**config.mk**
```make
export PLATFORM = asap7
export DESIGN_NAME = shift_left_seq_flat
export DESIGN_NICKNAME = d
export VERILOG_FILES = /design/src/rtl/shift_left_seq_if.sv /design/src/rtl/shift_left_seq.sv /design/src/flat_wrapper.sv
export SDC_FILE = /design/constraint.sdc
export NUM_CORES = 1
export LEC_CHECK = 0
export BUFFER_PORTS_ARGS = -buffer_cell BUFx2_ASAP7_75t_R
export CAP_MARGIN = 30
export CORE_ASPECT_RATIO = 0.75
export CORE_MARGIN = 1
export CORE_UTILIZATION = 45
export CORNER = TC
export CTS_CLUSTER_DIAMETER = 10
export CTS_CLUSTER_SIZE = 16
export DETAILED_ROUTE_END_ITERATION = 6
export HOLD_SLACK_MARGIN = 5.0
export PLACE_DENSITY = 0.66
export SLEW_MARGIN = 20
export SYNTH_ARGS = -nofsm -noshare
export SYNTH_HDL_FRONTEND = slang
export SYNTH_SLANG_ARGS = --single-unit
```
**constraint.sdc**
```tcl
# times in ps, capacitances in fF
create_clock -name clock -period 775 [get_ports clock]
set_input_delay 155 -clock clock [delete_from_list [all_inputs] [get_ports clock]]
set_output_delay 155 -clock clock [all_outputs]
set_load 1 [all_outputs]
```
**src/rtl/shift_left_seq_if.sv**
```systemverilog
// Request/result bundle for the sequential left shifter.
// The master drives a request; the slave returns the result and handshake status.
interface shift_left_seq_if #(
   parameter int WIDTH   = 32,
   parameter int SHAMT_W = 5
);
   logic               ctrl_start;
   logic [WIDTH-1:0]   dataIn;
   logic [SHAMT_W-1:0] shiftamt;
   logic [WIDTH-1:0]   dataOut;
   logic               busy;
   logic               resultRDY;

   modport master (
      output ctrl_start, dataIn, shiftamt,
      input  dataOut, busy, resultRDY
   );

   modport slave (
      input  ctrl_start, dataIn, shiftamt,
      output dataOut, busy, resultRDY
   );
endinterface

```
**src/rtl/shift_left_seq.sv**
```systemverilog
// Multi-cycle logical left shifter, one power-of-two stage per clock, MSB stage first.
// Optional SHIFT_LEFT_EARLY_EXIT_EN: finish right after the lowest set shift-amount bit.
//
// state | meaning
// IDLE  | waiting for ctrl_start; dataOut holds the last result
// SHIFT | applying stage idx (1<<idx positions) to the accumulator
module shift_left_seq #(
   parameter int WIDTH   = 32,
   parameter int SHAMT_W = 5
) (
   input logic              clock,
   input logic              reset,
   shift_left_seq_if.slave  bus
);

   localparam int IDX_W = (SHAMT_W > 1) ? $clog2(SHAMT_W) : 1;
   localparam logic [IDX_W-1:0] IDX_TOP = IDX_W'(SHAMT_W - 1);

   typedef enum logic {
      IDLE,
      SHIFT
   } stateType;

   stateType           state, stateNext;
   logic [WIDTH-1:0]   acc, accNext;
   logic [SHAMT_W-1:0] amt, amtNext;
   logic [IDX_W-1:0]   idx, idxNext;
   logic [WIDTH-1:0]   resultReg, resultNext;
   logic               busyReg, busyNext;
   logic               rdyReg, rdyNext;

   logic [SHAMT_W-1:0] stageDist;
   logic [WIDTH-1:0]   stageOut;
   logic               lastStage;
`ifdef SHIFT_LEFT_EARLY_EXIT_EN
   logic [SHAMT_W-1:0] lowerMask;
`endif

   always_ff @(posedge clock) begin
      if (reset) begin
         state     <= IDLE;
         acc       <= '0;
         amt       <= '0;
         idx       <= IDX_TOP;
         resultReg <= '0;
         busyReg   <= 1'b0;
         rdyReg    <= 1'b0;
      end else begin
         state     <= stateNext;
         acc       <= accNext;
         amt       <= amtNext;
         idx       <= idxNext;
         resultReg <= resultNext;
         busyReg   <= busyNext;
         rdyReg    <= rdyNext;
      end
   end

   always_comb begin
      stageDist = SHAMT_W'(1) << idx;
      stageOut  = amt[idx] ? (acc << stageDist) : acc;
`ifdef SHIFT_LEFT_EARLY_EXIT_EN
      // No remaining set bits below this stage means nothing left to shift.
      lowerMask = stageDist - SHAMT_W'(1);
      lastStage = ((amt & lowerMask) == '0);
`else
      lastStage = (idx == '0);
`endif

      stateNext  = state;
      accNext    = acc;
      amtNext    = amt;
      idxNext    = idx;
      resultNext = resultReg;
      busyNext   = busyReg;
      rdyNext    = 1'b0;

      case (state)
         IDLE: begin
            if (bus.ctrl_start) begin
               accNext   = bus.dataIn;
               amtNext   = bus.shiftamt;
               idxNext   = IDX_TOP;
               busyNext  = 1'b1;
               stateNext = SHIFT;
            end
         end
         SHIFT: begin
            accNext = stageOut;
            idxNext = idx - IDX_W'(1);
            if (lastStage) begin
               resultNext = stageOut;
               rdyNext    = 1'b1;
               busyNext   = 1'b0;
               idxNext    = IDX_TOP;
               stateNext  = IDLE;
            end
         end
         default: begin
            stateNext = IDLE;
            busyNext  = 1'b0;
         end
      endcase
   end

   assign bus.dataOut   = resultReg;
   assign bus.busy      = busyReg;
   assign bus.resultRDY = rdyReg;

endmodule

```
**src/flat_wrapper.sv**
```systemverilog
// flat-port wrapper written by rule: the top's interface ports become plain ports
module shift_left_seq_flat 
#(
   parameter int WIDTH   = 32,
   parameter int SHAMT_W = 5
)
  (clock, reset, bus_ctrl_start, bus_dataIn, bus_shiftamt, bus_dataOut, bus_busy, bus_resultRDY);
  shift_left_seq_if #(.WIDTH(WIDTH), .SHAMT_W(SHAMT_W)) bus_i ();
  input logic clock;
  input logic reset;
  input wire logic [$bits(bus_i.ctrl_start)-1:0] bus_ctrl_start;
  input wire logic [$bits(bus_i.dataIn)-1:0] bus_dataIn;
  input wire logic [$bits(bus_i.shiftamt)-1:0] bus_shiftamt;
  output wire logic [$bits(bus_i.dataOut)-1:0] bus_dataOut;
  output wire logic [$bits(bus_i.busy)-1:0] bus_busy;
  output wire logic [$bits(bus_i.resultRDY)-1:0] bus_resultRDY;
  assign bus_i.ctrl_start = bus_ctrl_start;
  assign bus_i.dataIn = bus_dataIn;
  assign bus_i.shiftamt = bus_shiftamt;
  assign bus_dataOut = bus_i.dataOut;
  assign bus_busy = bus_i.busy;
  assign bus_resultRDY = bus_i.resultRDY;
  shift_left_seq #(.WIDTH(WIDTH), .SHAMT_W(SHAMT_W)) u_core (.clock(clock), .reset(reset), .bus(bus_i));
endmodule
```
==> results of run 1 <==
[worst max-delay path: cells and delay by family, from the launching register on]
kind | cells | cell delay [ps]
AOI/OAI and AO/OA | 2 | 62
and+or+nand+nor | 3 | 147
buffers and inverters | 1 | 103
DFF | 1 | 143
[state kept, by name, indices dropped and copies added (netlist names)]
name / count
u_core.bus.resultRDY: 1
u_core.bus.busy: 1
u_core.state: 1
u_core.bus.dataOut: 32
u_core.amt: 5
u_core.acc: 32
u_core.idx: 3
[final cells by class]
class	count	area, um^2	share of cell area, %
inverter	61	2.67	3.25
multi-input combinational	425	46.9	57.2
sequential	75	21.9	26.7
clock inverter	3	0.219	0.267
tap	82	2.39	2.91
timing repair buffer	85	6.49	7.91
clock buffer	13	1.47	1.79
[through the flow]
step                      worst slack, ps  hold WS, ps
after detailed placement              230         52.0
final                                 293         51.6
after floorplan                       466         50.6
after global placement                235         52.1
after CTS                             225         51.8
after global routing                  280         53.6
[kinds of logic (layout without fill, tap and decap cells)]
| group | Yosys count | after routing | synth area share [%] |
|---|---|---|---|
| flip-flops | 75 | 75 | 28.8 |
| AND/OR/NAND/NOR | 178 | 178 | 21.3 |
| AO/OA/AOI/OAI | 247 | 247 | 40.5 |
| buffers and inverters | 118 | 162 | 9.36 |
[worst max-delay path by stage]
stage	slack, ps	from	depth (start not counted)	end
after floorplan	466	u_core.idx[2]$_SDFFE_PP1P_	7	u_core.bus.dataOut[5]$_SDFFE_PP0P_
after global placement	235	u_core.idx[2]$_SDFFE_PP1P_	6	u_core.acc[26]$_SDFFE_PP0P_
after detailed placement	230	u_core.idx[2]$_SDFFE_PP1P_	6	u_core.acc[25]$_SDFFE_PP0P_
after CTS	225	u_core.idx[2]$_SDFFE_PP1P_	6	u_core.acc[25]$_SDFFE_PP0P_
after global routing	280	u_core.idx[2]$_SDFFE_PP1P_	6	u_core.bus.dataOut[21]$_SDFFE_PP0P_
final	293	u_core.idx[2]$_SDFFE_PP1P_	6	u_core.bus.dataOut[21]$_SDFFE_PP0P_
[per-layer routing]
layer	track usage (%)	up-vias	routed length [um]	share of wire, %
M5	2.99	0	70	3.5
M2	25.3	3384	738	37
M3	19.3	567	905	46
M4	4.23	78	260	13
M6	0	0	0	0
M7	0	-	0	0
M1	-	2335	-	-
[cell usage in the layout (no fill, tap or decap), types with 2 or more instances in the layout]
cell and n:
AND3x1 15, BUFx2 73, OA22x2 10, BUFx3 10, OR4x1 12, OA211x2 54
AND2x4 3, AND4x1 3, BUFx4 9, OA31x2 3, INVx3 3, OR3x1 24
AOI22x1 5, AOI211x1 22, BUFx6f 2, AO22x1 11, NOR2x1 21, AO32x1 15
OAI21x1 10, OR2x2 6, AO221x1 10, OAI22x1 19, DFFHQNx1 74, BUFx4f 3
OA222x2 4, AOI221x1 3, INVx1 61, AO21x1 48, NAND2x1 51, OA21x2 27
AND2x2 39, AOI21x1 4
[power by group through the flow]
| stage | Sequential [mW] | Combinational (mW) | Clock [mW] |
|---|---|---|---|
| floorplan | 0.135 | 0.0845 | 0 |
| global placement | 0.139 | 0.0926 | 0 |
| detailed placement | 0.139 | 0.0931 | 0 |
| CTS | 0.135 | 0.0934 | 0.0765 |
| global route | 0.135 | 0.0991 | 0.0798 |
| finish | 0.135 | 0.0954 | 0.0755 |
==> results.toml, run 1 <==
[run_status]
outcome = "complete, no violations"

[die]
fp.coreArea_um2 = 166
rows = 41
ioPinCount = 74
die_w_um = 17.0
start_util_pct = 45.8
die_y_um = 13.2
die_area_um2 = 225

[drt]
drt_wl_total_um = 1980
drt_iter0_markers = 246
final_antenna_net_count = 0
drc_errors = 0
route.detailed.wl_per_inst_um = 2.65
viasPerCell = 8.55
dr.pass1.iters = 6
dr_total_vias = 6364

[timing]
fin_tns_setup_ps = 0
period_share_pct = 62.2
worst_pin_slew_ps = 213
slew_headroom_pct = 33.3
slew_viol_final = 0
hold_viol = 0
finalClockSkew_ps = 4.47
grt_setup_unrepaired = "no"
max_freq_mhz = 2070
period_minus_slack_ps = 482
setup_violations = 0

[worst_setup_path]
crit_path_end_kind = "register"
critPathArrivalTime_ps = 532
worst_path_largest_cell_delay_ps = 143
critPathLaunchType = "register"
crit_top_cell = "NAND2x1"
cp_max_fo = 25
cp_cell_sequence = "INVx1 > NAND2x1 > NAND2x1 > OR4x1 > OA211x2 > OAI22x1"
r2r_slack_ps = 293
r2r_end = "u_core.bus.dataOut[21]$_SDFFE_PP0P_"
reg2regPathDepth = 6
critPathKind = "reg -> reg"
regToRegStartpoint = "u_core.idx[2]$_SDFFE_PP1P_"
critPathSlowestCell = "DFFHQNx1"
critPathRequiredTime_ps = 824

[pwr]
leakagePower_nw = 68.3
intPower_mw = 0.203
p_per_area_nw_per_um2 = 3730
switchingPower_mw = 0.103
ir_worst_vdd_uv = 1400
total_power_mw = 0.306
pwr-share-seq_pct = 44.1
pwr-share-comb_pct = 31.2
clock_power_share_pct = 24.7
swShare_pct = 33.7

[yosys]
synthDominantCellAreaShare_pct = 28.8
netlist_top_cells_count = "75 x DFFHQNx1, 61 x INVx1, 54 x OA211x2"
seq_area_frac_synth_pct = 28.8
synthFlopType = "DFFHQNx1"
synth_area_leaders = "DFFHQNx1 29%, OA211x2 8.3%, NAND2x1 5.9%"
synth_seq_cells = 75
syn-num-nets = 658
synth_most_common_cell = "DFFHQNx1"
synth_area_leader_cell = "DFFHQNx1"
synthArstFlopShare_pct = 0
syn_inst = 618
ys_warn_count = 1
synth_cell_types = 35
syn_avg_cell_area_um2 = 0.123
syn_area_um2 = 75.9

[finish]
nNetsFinal = 697
areaGrowthSynthToFinish_pct = 8.11
n_fill_cell = 891
num_antenna_cells = 0
layout-drive-gt1-share_pct = 37.9
finalNonFillerCells = 744
finalCoreUtilization_pct = 49.5
postLayoutCellArea_um2 = 82.0

[placed_design]
io_buffers = 73
dpl.hpwl_um = 1400
post_dp_cell_area_um2 = 80.1
gp_congestion = 0.644
dp.cells = 726

[min_path]
min_to = "u_core.bus.dataOut[14]$_SDFFE_PP0P_"
hp-class = "reg -> reg"
holdPathStages = 1
hold_path.startpoint = "u_core.bus.dataOut[14]$_SDFFE_PP0P_"

[clock_tree]
hold_buffers = 0
clkSinkCount = 75
cts_made_buffers = 9
postCtsSetupBuffers = 0
cts_buffer_depth = 2
cts_max_level = 3
clockRootBuffer = "BUFx4"
cts_tree = "done"
clkTransAtPathRegs_ps = 25
worstSkewPairLatency_ps = 66
cts.repair.resized = 0

[global_route]
grtUsageTotal_pct = 10.5
grt_max_degree = 57
overflow = 0
grt_first_pass_wirelength_um = 2970
grt_pass1_vias = 5663

[run]
max-cap-violations = 0
(Power assumes the default switching activity.)
==> inputs of run 2 (changes only) <==
--- a/config.mk
+++ b/config.mk
@@ -15,7 +15,7 @@
 export CTS_CLUSTER_SIZE = 16
 export DETAILED_ROUTE_END_ITERATION = 6
 export HOLD_SLACK_MARGIN = 5.0
-export PLACE_DENSITY = 0.66
+export PLACE_DENSITY = 0.69
 export SLEW_MARGIN = 20
 export SYNTH_ARGS = -nofsm -noshare
 export SYNTH_HDL_FRONTEND = slang
==> constraint.sdc (replaced) <==
# times in ps, capacitances in fF
create_clock -name clock -period 420 [get_ports clock]
set_input_delay 84 -clock clock [delete_from_list [all_inputs] [get_ports clock]]
set_output_delay 84 -clock clock [all_outputs]
set_load 1 [all_outputs]
==> results.toml, run 2 (synthesis results as in run 1) <==
[run_status]
outcome = "complete, no violations"

[clock_tree]
clkTransAtPathRegs_ps = 23
cts_tree = "done"
cts_max_level = 3
cts.repair.resized = 0
cts_buffer_depth = 2
hold_buffers = 0
worstSkewPairLatency_ps = 66
cts_made_buffers = 9
clkSinkCount = 75
postCtsSetupBuffers = 0
clockRootBuffer = "BUFx4"

[timing]
max_freq_mhz = 2790
grt_setup_unrepaired = "no"
slew_viol_final = 0
period_minus_slack_ps = 358
finalClockSkew_ps = 5.15
hold_viol = 0
period_share_pct = 85.3
setup_violations = 0
worst_pin_slew_ps = 194
slew_headroom_pct = 39.4
fin_tns_setup_ps = 0
fin_hold_ws_ps = 49.0

[pwr]
p_per_area_nw_per_um2 = 7230
ir_worst_vdd_uv = 3400
leakagePower_nw = 70.3

[finish]
layout-drive-gt1-share_pct = 38.5
postLayoutCellArea_um2 = 83.2
nNetsFinal = 703
areaGrowthSynthToFinish_pct = 9.59
num_antenna_cells = 0
most-common-layout-cells = "74 x BUFx2, 74 x DFFHQNx1, 61 x INVx1, 54 x OA211x2, 51 x NAND2x1"

[drt]
dr.pass1.iters = 4
viasPerCell = 8.56
drc_errors = 0
dr_total_vias = 6423
drt_iter0_markers = 234
route.detailed.wl_per_inst_um = 2.63
final_antenna_net_count = 0
drt_wl_total_um = 1970

[die]
die_y_um = 13.2
rows = 41
fp.coreArea_um2 = 166
die_w_um = 17.0
die_area_um2 = 225
ioPinCount = 74
start_util_pct = 45.8

[placed_design]
post_dp_cell_area_um2 = 80.9
gp_congestion = 0.653
io_buffers = 73
dpl.hpwl_um = 1410

[min_path]
hp-class = "in -> reg"

[worst_setup_path]
critPathLaunchType = "register"
cp_max_fo = 31
worst_path_largest_cell_delay_ps = 75
crit_path_end_kind = "register"
critPathKind = "reg -> reg"
crit_top_cell = "AND2x2"
cp_cell_sequence = "BUFx6f > AND2x2 > AND2x2 > AO221x1 > OA221x2 > AND3x1 > AOI211x1"
critPathArrivalTime_ps = 409
critPathSlowestCell = "DFFHQNx1"
critPathRequiredTime_ps = 470

[global_route]
grt_pass1_vias = 5713
overflow = 0
grt_first_pass_wirelength_um = 3040
grt_max_degree = 55
grtUsageTotal_pct = 10.6

[run]
max-cap-violations = 0
run 2: final cells by class:
| type | count | area (um^2) |
|---|---|---|
| Clock buffer | 15 | 2.16 |
| Clock inverter | 1 | 0.0729 |
| Fill cell | 913 | 82.4 |
| Inverter | 61 | 2.67 |
| Multi-Input combinational cell | 425 | 46.9 |
| Sequential cell | 75 | 21.9 |
| Tap cell | 82 | 2.39 |
| Timing Repair Buffer | 91 | 7.07 |
run 2: worst max-delay path, delay by kind of cell, from the launching register on:
family                 cells  cell delay (ps)
AND/OR/NAND/NOR            3              115
buffers and inverters      1               42
AO/OA/AOI/OAI              3              103
flip-flops                 1               75
run 2: final timing paths:
path | cells past startpoint | from | slack [ps] | endpoint
max | 7 | u_core.idx[1]$_SDFFE_PP0P_ | 62 | u_core.acc[17]$_SDFFE_PP0P_
min | 2 | bus_shiftamt[0] | 49 | u_core.amt[0]$_SDFFE_PP0P_
max reg2reg | 7 | u_core.idx[1]$_SDFFE_PP0P_ | 62 | u_core.acc[17]$_SDFFE_PP0P_
min reg2reg | 1 | u_core.bus.dataOut[15]$_SDFFE_PP0P_ | 52 | u_core.bus.dataOut[15]$_SDFFE_PP0P_
run 2: report_power, final:
part           total (mW)  internal [mW]  switching [mW]
combinational       0.178         0.0844          0.0940
clock               0.175         0.0994          0.0753
sequential          0.248          0.226          0.0216
run 2: metal layers:
layer	wire, um	vias to the layer above	global-route usage (%)
M1	-	2347	-
M2	725	3371	26.0
M3	905	605	19.2
M5	70	2	3.15
M4	271	98	3.72
M7	0	-	0
M6	0	0	0
run 2: per-stage QoR:
step	cells	util [%]	power, mW	worst slack [ps]
after floorplan	618	-	0.405	111
after global placement	734	48.9	0.430	78.7
after detailed placement	734	48.9	0.432	73.3
after CTS	750	50.2	0.600	67.4
after global routing	750	50.2	0.617	54.3
final	750	50.2	0.601	61.7
==> inputs of run 3 (changes only) <==
==> constraint.sdc (replaced) <==
# times in ps, capacitances in fF
create_clock -name clock -period 420 [get_ports clock]
set_input_delay 42 -clock clock [delete_from_list [all_inputs] [get_ports clock]]
set_output_delay 42 -clock clock [all_outputs]
set_load 1 [all_outputs]
==> results.toml, run 3 (synthesis results as in run 1) <==
[worst_setup_path]
regToRegStartpoint = "u_core.idx[1]$_SDFFE_PP0P_"
cp_cell_sequence = "BUFx6f > AND2x2 > AND2x2 > AO221x1 > OA221x2 > AND3x1 > AOI211x1"
r2r_slack_ps = 65
critPathLaunchType = "register"
r2r_end = "u_core.acc[17]$_SDFFE_PP0P_"
crit_top_cell = "AND2x2"
crit_path_end_kind = "register"
critPathArrivalTime_ps = 404
worst_path_largest_cell_delay_ps = 74
critPathRequiredTime_ps = 469
cp_max_fo = 31
critPathKind = "reg -> reg"
reg2regPathDepth = 7
critPathSlowestCell = "DFFHQNx1"

[die]
die_y_um = 13.2
fp.coreArea_um2 = 166
die_w_um = 17.0
ioPinCount = 74
die_area_um2 = 225
start_util_pct = 45.8
rows = 41

[min_path]
holdPathStages = 4
hold_path.startpoint = "bus_dataIn[31]"
hp-class = "in -> reg"
min_to = "u_core.acc[31]$_SDFFE_PP0P_"

[finish]
finalNonFillerCells = 752
mostFrequentLayoutCell = "BUFx2"
nNetsFinal = 707
most-common-layout-cells = "80 x BUFx2, 74 x DFFHQNx1, 61 x INVx1, 54 x OA211x2, 51 x NAND2x1"
postLayoutCellArea_um2 = 82.9
num_antenna_cells = 0
areaGrowthSynthToFinish_pct = 9.24
n_fill_cell = 884
layout-drive-gt1-share_pct = 38.7

[global_route]
overflow = 0
grt_first_pass_wirelength_um = 3090
grtUsageTotal_pct = 10.7
grt_max_degree = 55
grt_pass1_vias = 5884

[clock_tree]
postCtsSetupBuffers = 0
cts_max_level = 3
clkSinkCount = 75
hold_buffers = 0
cts_made_buffers = 9
cts.repair.resized = 0
worstSkewPairLatency_ps = 65
clkTransAtPathRegs_ps = 22
cts_tree = "done"
cts_buffer_depth = 2
clockRootBuffer = "BUFx4"

[timing]
slew_viol_final = 0
hold_viol = 0
worst_pin_slew_ps = 200
period_share_pct = 84.6
fin_tns_setup_ps = 0
setup_violations = 0
grt_setup_unrepaired = "no"
period_minus_slack_ps = 355
max_freq_mhz = 2810
slew_headroom_pct = 37.6
fin_hold_ws_ps = 18.4
finalClockSkew_ps = 4.38

[run_status]
outcome = "complete, no violations"

[drt]
viasPerCell = 8.56
drt_iter0_markers = 236
final_antenna_net_count = 0
drt_wl_total_um = 1980
dr_total_vias = 6435
dr.pass1.iters = 4
drc_errors = 0
route.detailed.wl_per_inst_um = 2.64

[placed_design]
io_buffers = 73
dpl.hpwl_um = 1420
post_dp_cell_area_um2 = 80.8
dp.cells = 733
gp_congestion = 0.655

[pwr]
ir_worst_vdd_uv = 2720
p_per_area_nw_per_um2 = 6880
total_power_mw = 0.570
leakagePower_nw = 69.7

[run]
max-cap-violations = 0
## run 3: power breakdown
group	switching (mW)	leakage, nW	internal [mW]
Combinational	0.0940	50.8	0.0849
Clock	0.0714	2.14	0.0721
Sequential	0.0215	16.8	0.226
Total	0.187	69.7	0.383
## run 3: metrics by stage
stage / util, % / setup WS, ps
2_1_floorplan: - / 111
3_3_place_gp: 48.8 / 78.1
3_5_place_dp: 48.8 / 75.9
4_1_cts: 49.8 / 70.4
5_1_grt: 50.1 / 57.3
6_report: 50.1 / 64.7
## run 3: cell type report
cell class,instances,area (um^2),area share [%]
flip-flops and latches,75,21.9,26.4
inverters,61,2.67,3.22
clock inverters,1,0.0729,0.0879
clock buffers,13,1.62,1.95
well taps,82,2.39,2.88
multi-input cells,425,46.9,56.6
repair buffers,95,7.35,8.86
## run 3: worst max-delay path by stage
stage	start	end	slack (ps)	cells after the start
3_5_place_dp	u_core.idx[1]$_SDFFE_PP0P_	u_core.acc[17]$_SDFFE_PP0P_	76	7
3_3_place_gp	u_core.idx[1]$_SDFFE_PP0P_	u_core.acc[17]$_SDFFE_PP0P_	78	7
5_1_grt	u_core.idx[1]$_SDFFE_PP0P_	u_core.acc[17]$_SDFFE_PP0P_	57	7
2_1_floorplan	u_core.idx[2]$_SDFFE_PP1P_	u_core.bus.dataOut[5]$_SDFFE_PP0P_	111	7
4_1_cts	u_core.idx[1]$_SDFFE_PP0P_	u_core.acc[17]$_SDFFE_PP0P_	70	7
6_report	u_core.idx[1]$_SDFFE_PP0P_	u_core.acc[17]$_SDFFE_PP0P_	65	7
## run 3: worst max-delay path, delay by kind of cell (launching register included)
family	cells	cell delay (ps)
buffers and inverters	1	41
DFF	1	74
and+or+nand+nor	3	115
AOI/OAI and AO/OA	3	101
## run 3: layer usage
| metal | routed length, um | track usage [%] | part of all wire, % |
|---|---|---|---|
| M7 | 0 | 0 | 0 |
| M6 | 0 | 0 | 0 |
| M4 | 279 | 3.93 | 14 |
| M3 | 912 | 19.7 | 46 |
| M2 | 727 | 26.1 | 37 |
| M5 | 64 | 2.88 | 3.2 |
